### src/rtl/rfid_pkg.sv
// Shared definitions for the RFID reader receive path: FSM states and CRC-16/CCITT constants.
package rfid_pkg;

  typedef enum logic [1:0] {
    IDLE    = 2'd0,
    WAIT    = 2'd1,
    COLLECT = 2'd2,
    HOLD    = 2'd3
  } state_e;

  localparam logic [15:0] CRC16_POLY    = 16'h1021;
  localparam logic [15:0] CRC16_PRESET  = 16'hFFFF;
  localparam logic [15:0] CRC16_RESIDUE = 16'h1D0F;

  localparam int RN16_LEN = 16;

endpackage

### src/rtl/crc16_serial_step.sv
// One-bit MSB-first CRC-16/CCITT update; purely combinational so crc16 and the TX path can reuse it.
module crc16_serial_step
  import rfid_pkg::*;
(
  input  logic [15:0] crc_in,
  input  logic        bit_in,
  output logic [15:0] crc_out
);

  logic feedback;

  assign feedback = crc_in[15] ^ bit_in;
  assign crc_out  = {crc_in[14:0], 1'b0} ^ (feedback ? CRC16_POLY : 16'h0000);

endmodule

### src/rtl/reply_collector.sv
// Collects one tag reply frame from the bit detector, checks CRC-16 inline and hands it off on valid/ready.
// Define REPLY_COLLECTOR_GAP_TIMEOUT_EN to also abort a frame whose bits stop for T_GAP cycles.
module reply_collector
  import rfid_pkg::*;
#(
  parameter int MAX_BITS = 128,
  parameter int LEN_W    = 8,
  parameter int T_FIRST  = 4000,
  parameter int T_GAP    = 200
) (
  input  logic                clk,
  input  logic                rst,
  input  logic                start,
  input  logic [LEN_W-1:0]    expect_len,
  input  logic                chk_crc,
  input  logic                in_dat,
  input  logic                in_vld,
  output logic [MAX_BITS-1:0] out_data,
  output logic [LEN_W-1:0]    out_len,
  output logic                out_crc_ok,
  output logic                out_vld,
  input  logic                out_rdy,
  output logic                timeout,
  output logic                busy
);

  localparam int T_MAX = (T_FIRST > T_GAP) ? T_FIRST : T_GAP;
  localparam int TMR_W = $clog2(T_MAX + 1);

  // Handshake: a frame transfers on a cycle where out_vld && out_rdy; out_vld,
  // out_data, out_len and out_crc_ok hold steady until that cycle.
  state_e              state_q, state_d;
  logic [MAX_BITS-1:0] frame_q, frame_d;
  logic [LEN_W-1:0]    count_q, count_d, len_q, len_d;
  logic [LEN_W-1:0]    count_inc, len_clamped;
  logic                chk_q, chk_d, crc_ok_q, crc_ok_d;
  logic                vld_q, vld_d, timeout_q, timeout_d;
  logic [15:0]         crc_q, crc_d, crc_nxt;
  logic [TMR_W-1:0]    timer_q, timer_d;
  logic                timed_state;

  crc16_serial_step u_crc_step (
    .crc_in  (crc_q),
    .bit_in  (in_dat),
    .crc_out (crc_nxt)
  );

  always_comb begin
    if (expect_len == '0)
      len_clamped = LEN_W'(1);
    else if (expect_len > LEN_W'(MAX_BITS))
      len_clamped = LEN_W'(MAX_BITS);
    else
      len_clamped = expect_len;
  end

  assign count_inc = count_q + LEN_W'(1);

`ifdef REPLY_COLLECTOR_GAP_TIMEOUT_EN
  assign timed_state = 1'b1;
`else
  assign timed_state = (state_q == WAIT);
`endif

  always_comb begin
    state_d   = state_q;
    frame_d   = frame_q;
    count_d   = count_q;
    len_d     = len_q;
    chk_d     = chk_q;
    crc_ok_d  = crc_ok_q;
    vld_d     = vld_q;
    crc_d     = crc_q;
    timer_d   = timer_q;
    timeout_d = 1'b0;
    case (state_q)
      IDLE: begin
        if (start) begin
          len_d    = len_clamped;
          chk_d    = chk_crc;
          frame_d  = '0;
          count_d  = '0;
          crc_d    = CRC16_PRESET;
          crc_ok_d = 1'b0;
          timer_d  = TMR_W'(T_FIRST);
          state_d  = WAIT;
        end
      end
      WAIT, COLLECT: begin
        if (in_vld) begin
          // A bit arriving on the expiry cycle is still taken.
          frame_d = {frame_q[MAX_BITS-2:0], in_dat};
          count_d = count_inc;
          crc_d   = crc_nxt;
          timer_d = TMR_W'(T_GAP);
          if (count_inc == len_q) begin
            state_d  = HOLD;
            vld_d    = 1'b1;
            crc_ok_d = chk_q ? (crc_nxt == CRC16_RESIDUE) : 1'b1;
          end else begin
            state_d = COLLECT;
          end
        end else if (timed_state) begin
          if (timer_q <= TMR_W'(1)) begin
            timeout_d = 1'b1;
            frame_d   = '0;
            count_d   = '0;
            state_d   = IDLE;
          end else begin
            timer_d = timer_q - TMR_W'(1);
          end
        end
      end
      HOLD: begin
        if (out_rdy) begin
          vld_d   = 1'b0;
          state_d = IDLE;
        end
      end
      default: state_d = IDLE;
    endcase
  end

  always_ff @(posedge clk or posedge rst) begin
    if (rst) begin
      state_q   <= IDLE;
      frame_q   <= '0;
      count_q   <= '0;
      len_q     <= '0;
      chk_q     <= 1'b0;
      crc_ok_q  <= 1'b0;
      vld_q     <= 1'b0;
      crc_q     <= CRC16_PRESET;
      timer_q   <= '0;
      timeout_q <= 1'b0;
    end else begin
      state_q   <= state_d;
      frame_q   <= frame_d;
      count_q   <= count_d;
      len_q     <= len_d;
      chk_q     <= chk_d;
      crc_ok_q  <= crc_ok_d;
      vld_q     <= vld_d;
      crc_q     <= crc_d;
      timer_q   <= timer_d;
      timeout_q <= timeout_d;
    end
  end

  assign out_data   = frame_q;
  assign out_len    = count_q;
  assign out_crc_ok = crc_ok_q;
  assign out_vld    = vld_q;
  assign timeout    = timeout_q;
  assign busy       = (state_q != IDLE);

endmodule

### config.mk
export PLATFORM = ihp-sg13g2
export DESIGN_NAME = reply_collector
export DESIGN_NICKNAME = d
export VERILOG_FILES = /design/src/rtl/rfid_pkg.sv /design/src/rtl/crc16_serial_step.sv /design/src/rtl/reply_collector.sv
export SDC_FILE = /design/constraint.sdc
export NUM_CORES = 1
export LEC_CHECK = 0
export ABC_CLOCK_PERIOD_IN_PS = 4300
export BUFFER_PORTS_ARGS = -buffer_cell sg13g2_buf_2
export CORE_ASPECT_RATIO = 0.6
export CORE_MARGIN = 22
export CORE_UTILIZATION = 45
export CTS_BUF_LIST = sg13g2_buf_16
export DETAILED_ROUTE_END_ITERATION = 8
export PLACE_DENSITY = 0.69
export SLEW_MARGIN = 20
export SYNTH_ARGS = -nofsm -noshare
export SYNTH_HDL_FRONTEND = slang
export SYNTH_SLANG_ARGS = --single-unit
### constraint.sdc
create_clock -name clk -period 4.3 [get_ports clk]
set_input_delay 0.86 -clock clk [delete_from_list [all_inputs] [get_ports clk]]
set_output_delay 0.86 -clock clk [all_outputs]
set_load 0.1 [all_outputs]
Word level (Yosys, flattened, before mapping)
Cells that the tools add are included.
{ "word_totals": {"register_bits": 178, "output_inout_bits": 140} }
{ "classes": {"n_mux": 41, "order_cmp": 2, "n_reduce_logical": 13, "bitwise": 2, "eq_ne": 12, "addsub": 2} }
{ "op_table": {"columns": ["operator", "n"], "rows": [
  ["$mux 128", 4],
  ["$pmux 128 s2", 1],
  ["$mux 12", 4],
  ["$mux 8", 6],
  ["$mux 16", 2],
  ["$pmux 16 s2", 1],
  ["$pmux 12 s2", 1],
  ["$reduce_and 4->1", 5],
  ["$eq 16x13->1 const B", 1],
  ["$pmux 8 s2", 1],
  ["$xor 16x16->16", 1],
  ["$mux 13", 1],
  ["$le 12x1->1 const B", 1],
  ["$mux 1", 12],
  ["$sub 12x1->12 const B", 1],
  ["$mux 2", 5],
  ["$ne 3x3->1 const B", 3],
  ["$add 8x1->8 const B", 1],
  ["$eq 8x8->1", 1],
  ["$gt 8x8->1 const B", 1],
  ["$logic_not 8->1", 1],
  ["$ne 2x2->1 const B", 4],
  ["$pmux 2 s3", 1],
  ["$reduce_bool 2->1", 3],
  ["other kinds (8)", 10]
]} }

Longest topological paths before layout
Gate-level depths: netlist of run 1.
{ "logic_depth": {"ltp_word": 8, "mapped_depth": 10} }

Cells and area by module
Synthesis of run 1 repeated with hierarchy kept, for this count alone.
{ "hier_totals": {"cells_unflattened": 743, "area_unflattened_um2": 13929.6} }
{ "by_module_without_submodules": {"columns": ["mod", "n_inst", "cells_each", "area_per_inst_um2"], "rows": [
  ["reply_collector", 1, 725, 13779.0],
  ["crc16_serial_step", 1, 18, 150.6]
]} }

Worst setup path after synthesis of run 1
No wires, ideal clock.
{ "synth_path": {"path_kind": "input to register", "start": "input in_vld", "end": "register count_q[3], in the netlist out_len[3]", "stages": 9, "path_slack_ns": 2.521, "path_buffers": 4, "arrival_ns": 1.658, "required_time_ns": 4.179, "setup_time_ns": 0.121, "cell_sequence": "buf_2 -> nand2b_1 -> a22oi_1 -> buf_1 -> nand2_1 -> buf_4 -> buf_8 -> a21o_1 -> a21o_1"} }
{ "synth_between": {"elab_chain_cells": 2, "word_cells_on_any_way": 5, "cone_classes": "eq/ne (2); mux (2); reduce/logical (1)"} }
{ "synth_rtl": {"columns": ["item", "line_no", "source"], "rows": [
  ["start: declaration", "reply_collector.sv:17", "input logic in_vld,"],
  ["$ne 3x3->1 (no source line) or $mux 8 (tied branches)", null, null],
  ["$reduce_and 4->1 (no source line) or $pmux 8 s2 (tied branches)", null, null],
  ["end signal: assignment", "reply_collector.sv:139", "count_q <= count_d;"],
  ["end: declaration", "reply_collector.sv:34", "logic [LEN_W-1:0] count_q, count_d, len_q, len_d;"]
]} }
Parallel ways exist; a longest one is shown, timed or not.
A chain may end at the register's enable or synchronous reset.

Final worst setup path of run 1
{ "layout_path": {"start": "input in_vld", "end": "register frame_q[116], in the netlist out_data[116]"} }
{ "layout_between": {"elab_chain_cells": 2, "word_cells_on_any_way": 5, "cone_classes": "eq/ne (2); mux (2); reduce/logical (1)"} }
{ "layout_rtl": {"columns": ["item", "line_no", "source"], "rows": [
  ["$ne 3x3->1 (no source line) or $mux 128 (tied branches)", null, null],
  ["$reduce_and 4->1 (no source line) or $pmux 128 s2 (tied branches)", null, null],
  ["end signal: assignment", "reply_collector.sv:138", "frame_q <= frame_d;"],
  ["end: declaration", "reply_collector.sv:33", "logic [MAX_BITS-1:0] frame_q, frame_d;"]
]} }
Parallel ways exist; a longest one is shown, timed or not.

==> results of run 1 <==
==> worst register-to-register path, delay by kind of cell (launching register included) <==
family | cells | stage delay (ns)
AOI/OAI and AO/OA | 1 | 0.11
xor gates and xnor gates | 1 | 0.27
buffers and inverters | 6 | 1.09
DFF | 1 | 0.22
and+or+nand+nor | 3 | 0.39
==> layer usage <==
layer	global-route usage (%)	share of wire, %	routed length, µm
Metal2	17.30	51	13910
Metal3	13.07	48	13210
Metal4	0	0.71	195
Metal5	0	0	0
==> cell type report <==
class / count / area (µm²) / area share [%]
clock buffer: 49 / 2223 / 12.78
clock inverter: 14 / 76.20 / 0.4383
inverter: 140 / 762.0 / 4.383
multi-input combinational: 358 / 3600 / 20.70
sequential: 178 / 8720 / 50.15
timing repair buffer: 238 / 2007 / 11.54
==> cell usage after synthesis (all sizes together), types with 2 or more instances <==
library cell | n | area (µm²)
dfrbpq | 178 | 8720
nand3 | 11 | 99.79
a21oi | 9 | 81.65
and2 | 5 | 45.36
nand2 | 53 | 384.7
buf | 52 | 587.9
nand4 | 6 | 65.32
xor2 | 5 | 72.58
o21ai | 48 | 435.5
nand3b | 5 | 63.50
xnor2 | 11 | 159.7
nor2b | 5 | 45.36
nand2b | 15 | 147.0
inv | 140 | 762.0
or2 | 2 | 18.14
mux2 | 5 | 90.72
nor2 | 20 | 148.8
nor4 | 5 | 65.32
nor3 | 9 | 81.65
a21o | 9 | 114.3
a22oi | 131 | 1421
==> flip-flops by register name, indices dropped and copies added (netlist names), 2 cells and up <==
name / cells
crc_q: 16
out_data: 128
state_q: 2
timer_q: 12
len_q: 8
out_len: 8
==> how the worst min path moves through the flow <==
stage	start	to	depth (start not counted)
2_1_floorplan	timer_q[4]	timer_q[4]	2
3_3_place_gp	crc_q[15]	crc_q[15]	2
3_5_place_dp	timer_q[8]	timer_q[8]	2
4_1_cts	out_data[75]	out_data[76]	2
5_1_grt	len_q[3]	len_q[3]	2
6_report	len_q[3]	len_q[3]	2
==> cell families after synthesis <==
group / count (synthesis) / synth area share (%)
AND/OR/NAND/NOR: 139 / 8.817
AO/OA/AOI/OAI: 198 / 15.13
XOR/XNOR: 16 / 1.700
flip-flops: 178 / 63.81
buffers and inverters: 192 / 9.879
multiplexers: 5 / 0.6639
==> power by group <==
part	switching (mW)	internal, mW
Sequential	0.0946	2.50
Clock	0.631	1.66
Combinational	0.787	0.307
Total	1.51	4.46
==> results.cfg, run 1 <==
[yosys]
syn_inst = 728
synth_cell_types = 31
syn-cell-area_um2 = 13670
synth.net_count = 743
syn-mean-instance-area_um2 = 18.78
ys_seq_area_share_pct = 63.81
synth-warning-count = 1
postSynthRegisterBits = 178
ys.flop_type = dfrbpq_1

[critical_path]
crit_cells = 12
reg2reg_depth = 11
crit_path_max_incr_delay_ns = 0.20
r2r_slack_ns = 2.10
crit_path_cell_trace = buf_2, buf_1, buf_1, nand2b_2, nand2b_2, nand2_1, buf_1, buf_1, buf_1, buf_1, a22oi_1, inv_1
r2r-end = out_data[116]
cp.buffers_inverters = 8
crit_path_top_delay_cell = buf_1
reg2reg_from = state_q[1]
critPathMaxFanout = 8
worstSetupStartpoint = in_vld
cp-endpoint = out_data[116]
start_kind = input pin
crit_type = in -> reg
cpMostUsedCell = buf_1
required_ns = 4.46
crit_family = buffers and inverters
critPathArrivalTime_ns = 2.60
cp-end-kind = flop

[layout]
fin_cells = 977
final_area_um2 = 17390
syn2layout_area_growth_pct = 27.20
fill_cells = 1494
nets = 980
mostFrequentLayoutCells = dfrbpq_1, inv_1, buf_2
drive_gt1_share_pct = 21.19
final_common_cell = dfrbpq_1
fin_util_pct = 58.50
antenna-diode-count = 0

[place]
gp_congestion = 0.5712
place_ws_ns = 1.611
dp_cells = 914
dp_hpwl_um = 20510
post_dp_cell_area_um2 = 15090
port_buffers = 154

[sta]
min_period_over_period_pct = 56.87
slew_violations = 0
setup_slack_ns = 1.855
worst_hold_slack_ns = 0.2891
rsz0062_at_grt = no
drv_fanout = 1
finalSetupTns_ns = 0
fmax_mhz = 409.0
period_needed_ns = 2.445
worstMarginPinSlew_ns = 0.3437
hold_viol = 0
slew-limit-headroom_pct = 86.29
setup_viol = 0
skew_ns = 0.009456

[run]
drv_cap = 0

[clock_tree]
cts_resized = 0
clkLatencyLatePin_ns = 0.28
cts-root-buf = buf_16
cts_buffers = 49
cts_tree = done
cts_sinks = 178
ctsHoldBuffers = 0
postCtsSetupBuffers = 0
htreeDepth = 5
clk_pin_slew_ns = 0.02
ctsLongestPathBuffers = 3

[route]
ant_nets = 0
post-route-drc-count = 0
wirelength_um = 27310
drtIter0Drc = 249
first_pass_iters = 4
drt-vias-per-instance = 5.931
wl_per_cell_um = 27.96
vias = 5795

[floorplanning]
die_w_um = 269.0
rows = 35
io_pins = 155
core_region_area_um2 = 29720
die_area_um2 = 48150
die_h_um = 179.0
taps = 0
initial_core_util_pct = 46.00

[status]
violations = fanout limit
outcome = finished with violations

[power_and_ir_drop]
leakage_nw = 910.8
powerDensity_nw_per_um2 = 343.7
power_mw = 5.976
max-vdd-ir-drop_mv = 12.16

[grt]
first_global_vias = 6166
overflow = 0
grt_pass1_wl_um = 42110
antenna_found_initial = 0
grt_max_degree = 17
grt_use_total_pct = 7.473

[hold_path]
hp-class = reg -> reg
(Power assumes the default switching activity.)
==> run 2: changes to the inputs <==
- ABC_CLOCK_PERIOD_IN_PS: 4300 -> 2250
- PLACE_DENSITY: 0.69 -> 0.67
- clock period: 4.3 -> 2.25 ns (I/O delays scaled with it)
==> results.cfg, run 2 (same netlist as run 1, synthesis figures left out) <==
[floorplanning]
die_h_um = 179.0
io_pins = 155
die_area_um2 = 48150
initial_core_util_pct = 46.00
rows = 35
taps = 0
core_region_area_um2 = 29720
die_w_um = 269.0

[run]
drv_cap = 0

[critical_path]
critPathArrivalTime_ns = 1.94
critPathMaxFanout = 8
reg2reg_from = state_q[1]
r2r_slack_ns = 0.48
start_kind = flop
required_ns = 2.42
crit_type = reg -> reg
r2r-end = out_data[49]
cp-end-kind = flop
reg2reg_depth = 9

[route]
drt-vias-per-instance = 5.886
vias = 5839
drtIter0Drc = 147
wl_per_cell_um = 27.28
ant_nets = 0
wirelength_um = 27060
first_pass_iters = 4
post-route-drc-count = 0

[sta]
skew_ns = 0.01671
setup_viol = 0
slew-limit-headroom_pct = 84.64
slew_violations = 0
min_period_over_period_pct = 78.68
period_needed_ns = 1.770
fmax_mhz = 564.9
finalSetupTns_ns = 0
setup_slack_ns = 0.4796
worstMarginPinSlew_ns = 0.3851
hold_viol = 0
drv_fanout = 1
rsz0062_at_grt = no

[clock_tree]
cts_buffers = 49
clkLatencyLatePin_ns = 0.29
ctsHoldBuffers = 0
cts_resized = 0
cts_tree = done
postCtsSetupBuffers = 0
clk_pin_slew_ns = 0.02
cts_sinks = 178
cts-root-buf = buf_16
htreeDepth = 5
ctsLongestPathBuffers = 3

[power_and_ir_drop]
max-vdd-ir-drop_mv = 8.837
leakage_nw = 899.4
powerDensity_nw_per_um2 = 654.1

[layout]
syn2layout_area_growth_pct = 28.17
drive_gt1_share_pct = 21.57
mostFrequentLayoutCells = dfrbpq_1, buf_2, inv_1
nets = 995
largest_reg_flops = 128
final_common_cell = dfrbpq_1
antenna-diode-count = 0

[status]
violations = fanout limit
outcome = finished with violations

[hold_path]
hp-class = reg -> reg
hold_end = crc_q[15]
holdPathStages = 2
holdCritStartpoint = crc_q[15]

[place]
dp_hpwl_um = 20650
port_buffers = 154
gp_congestion = 0.5672
place_ws_ns = 0.4716

[grt]
grt_use_total_pct = 7.449
grt_pass1_wl_um = 42400
antenna_found_initial = 0
first_global_vias = 6276
overflow = 0
grt_max_degree = 17
==> run 2: changes by cell type in the layout (fill, tap and decap cells not counted) <==
cell   before  now
buf_1      84   93
buf_2     154  158
buf_4       0    2
inv_1     154  153
inv_2       0    1
==> run 2: worst max-delay path, cell delays in order (launching register included) <==
cell	delay, ns
dfrbpq_1	0.21
xor2_1	0.35
nand2b_2	0.14
nand2b_2	0.16
nand2_1	0.08
buf_1	0.16
buf_1	0.19
buf_1	0.20
a22oi_1	0.11
inv_1	0.04
==> run 2: cell type report <==
class / instances / area, µm²
clock buffers: 49 / 2223
clock inverters: 14 / 76.20
fillers: 1520 / 12200
inverters: 140 / 763.9
multi-input cells: 358 / 3600
flip-flops and latches: 178 / 8720
repair buffers: 253 / 2137
==> run 2: report_power, final <==
part	switching (mW)	internal (mW)
logic	1.52	0.638
registers	0.183	4.77
clock network	1.18	3.17
total	2.88	8.58
==> run 2: worst max-delay path by stage <==
stage	startpoint	end	slack (ns)	cells after the start
floorplan	rst	chk_q	0.05	1
global placement	in_vld	out_data[41]	0.46	8
detailed placement	in_vld	out_data[45]	0.47	8
CTS	state_q[1]	out_data[104]	0.42	9
global route	state_q[1]	out_data[101]	0.23	9
finish	state_q[1]	out_data[49]	0.48	9
==> run 2: layer usage <==
metal	vias to the layer above	GRT usage, %	routed length (µm)
Metal1	3102	-	-
Metal2	2679	17.61	14070
Metal3	58	12.75	12790
Metal4	0	0	193
Metal5	-	0	0
==> run 2: metrics by stage <==
step | instance area [µm²] | hold WS (ns) | instances | utilization, % | total power [mW]
5_1_grt | 17520 | 0.2681 | 992 | 58.95 | 11.91
6_report | 17520 | 0.2870 | 992 | 58.95 | 11.46
3_5_place_dp | 15220 | 0.2835 | 929 | 51.21 | 7.131
3_3_place_gp | 15220 | 0.2839 | 929 | 51.21 | 7.107
2_1_floorplan | 13670 | 0.2697 | 728 | - | 6.747
4_1_cts | 17520 | 0.2615 | 992 | 58.95 | 11.51
==> run 3: changes to the inputs <==
- ABC_CLOCK_PERIOD_IN_PS: 2250 -> 1600
- PLACE_DENSITY: 0.67 -> 0.69
- clock period: 2.25 -> 1.6 ns (I/O delays scaled with it)
==> results.cfg, run 3 (same netlist as run 1, synthesis figures left out) <==
[status]
outcome = finished with violations
violations = fanout limit

[place]
dp_hpwl_um = 20940
gp_congestion = 0.5630
dp_cells = 940
place_ws_ns = 0.05765
port_buffers = 154

[run]
drv_cap = 0

[route]
drt-vias-per-instance = 5.895
drtIter0Drc = 290
post-route-drc-count = 0
wirelength_um = 27440
first_pass_iters = 4
wl_per_cell_um = 27.36
vias = 5913
ant_nets = 0

[floorplanning]
core_region_area_um2 = 29720
initial_core_util_pct = 46.00
rows = 35
die_h_um = 179.0
taps = 0
die_w_um = 269.0
io_pins = 155
die_area_um2 = 48150

[sta]
finalSetupTns_ns = 0
drv_fanout = 1
skew_ns = 0.007910
setup_viol = 0
period_needed_ns = 1.503
hold_viol = 0
slew-limit-headroom_pct = 89.80
fmax_mhz = 665.2
worstMarginPinSlew_ns = 0.2557
rsz0062_at_grt = no
setup_slack_ns = 0.09668
slew_violations = 0
min_period_over_period_pct = 93.96

[clock_tree]
ctsLongestPathBuffers = 3
clkLatencyLatePin_ns = 0.28
clk_pin_slew_ns = 0.02
cts-root-buf = buf_16
cts_resized = 0
cts_sinks = 178
ctsHoldBuffers = 0
postCtsSetupBuffers = 0
htreeDepth = 5
cts_buffers = 49
cts_tree = done

[layout]
mostFrequentLayoutCells = dfrbpq_1, buf_2, inv_1
drive_gt1_share_pct = 22.73
final_common_cell = dfrbpq_1
syn2layout_area_growth_pct = 29.23
antenna-diode-count = 0
fin_cells = 1003
nets = 1006
largest_reg_flops = 128

[grt]
overflow = 0
grt_use_total_pct = 7.554
grt_pass1_wl_um = 42480
first_global_vias = 6257
grt_max_degree = 17
antenna_found_initial = 0

[critical_path]
start_kind = flop
cp-end-kind = flop
required_ns = 1.76
crit_cells = 9
crit_path_cell_trace = nor4_2, nand4_1, nand2b_2, nand2_1, buf_4, buf_1, buf_1, a22oi_1, inv_1
critPathArrivalTime_ns = 1.67
crit_path_top_delay_cell = dfrbpq_1
r2r_slack_ns = 0.1
cpMostUsedCell = buf_1
crit_family = simple AND/OR/NAND/NOR gates
reg2reg_depth = 9
crit_type = reg -> reg
cp.buffers_inverters = 4
critPathMaxFanout = 8
crit_path_max_incr_delay_ns = 0.21

[power_and_ir_drop]
powerDensity_nw_per_um2 = 922.7
leakage_nw = 892.3
max-vdd-ir-drop_mv = 20.00
power_mw = 16.30

[hold_path]
holdPathStages = 3
hp-class = in -> reg
run 3: tightest hold or removal path: stages:
cell and delay, ns:
buf_2 0.06, nand2b_1 0.04, o21ai_1 0.05
run 3: worst paths after layout:
check | start | to
setup / recovery | timer_q[1] | out_data[28]
setup reg to reg | timer_q[1] | out_data[28]
max in group asynchronous | rst | out_data[93]
hold / removal | expect_len[3] | len_q[3]
hold reg to reg | len_q[2] | len_q[2]
min in group asynchronous | rst | out_data[120]
run 3: area by class of cell:
type / instances / area, µm²
clock buffers: 49 / 2223
clock inverters: 14 / 76.20
fillers: 1497 / 12050
inverters: 140 / 767.5
multi-input cells: 358 / 3600
flip-flops and latches: 178 / 8724
repair buffers: 264 / 2275
run 3: per-layer routing:
metal | share of wire, % | GRT usage [%] | up-vias | wire, µm
Metal1 | - | - | 3130 | -
Metal2 | 52 | 17.70 | 2730 | 14160
Metal3 | 48 | 13.05 | 53 | 13110
Metal4 | 0.61 | 0 | 0 | 168
Metal5 | 0 | 0 | - | 0
run 3: through the flow:
step | hold WS (ns) | utilization, % | cell area (µm²)
final | 0.2168 | 59.44 | 17670
after global routing | 0.1972 | 59.44 | 17670
after CTS | 0.1859 | 59.44 | 17670
after detailed placement | 0.2869 | 51.70 | 15370
after global placement | 0.2827 | 51.68 | 15360
after floorplan | 0.2697 | - | 13680
run 3: power breakdown:
group          internal (mW)  switching, mW
logic                   1.01           2.17
registers               6.71          0.260
clock network           4.46           1.68
total                   12.2           4.11
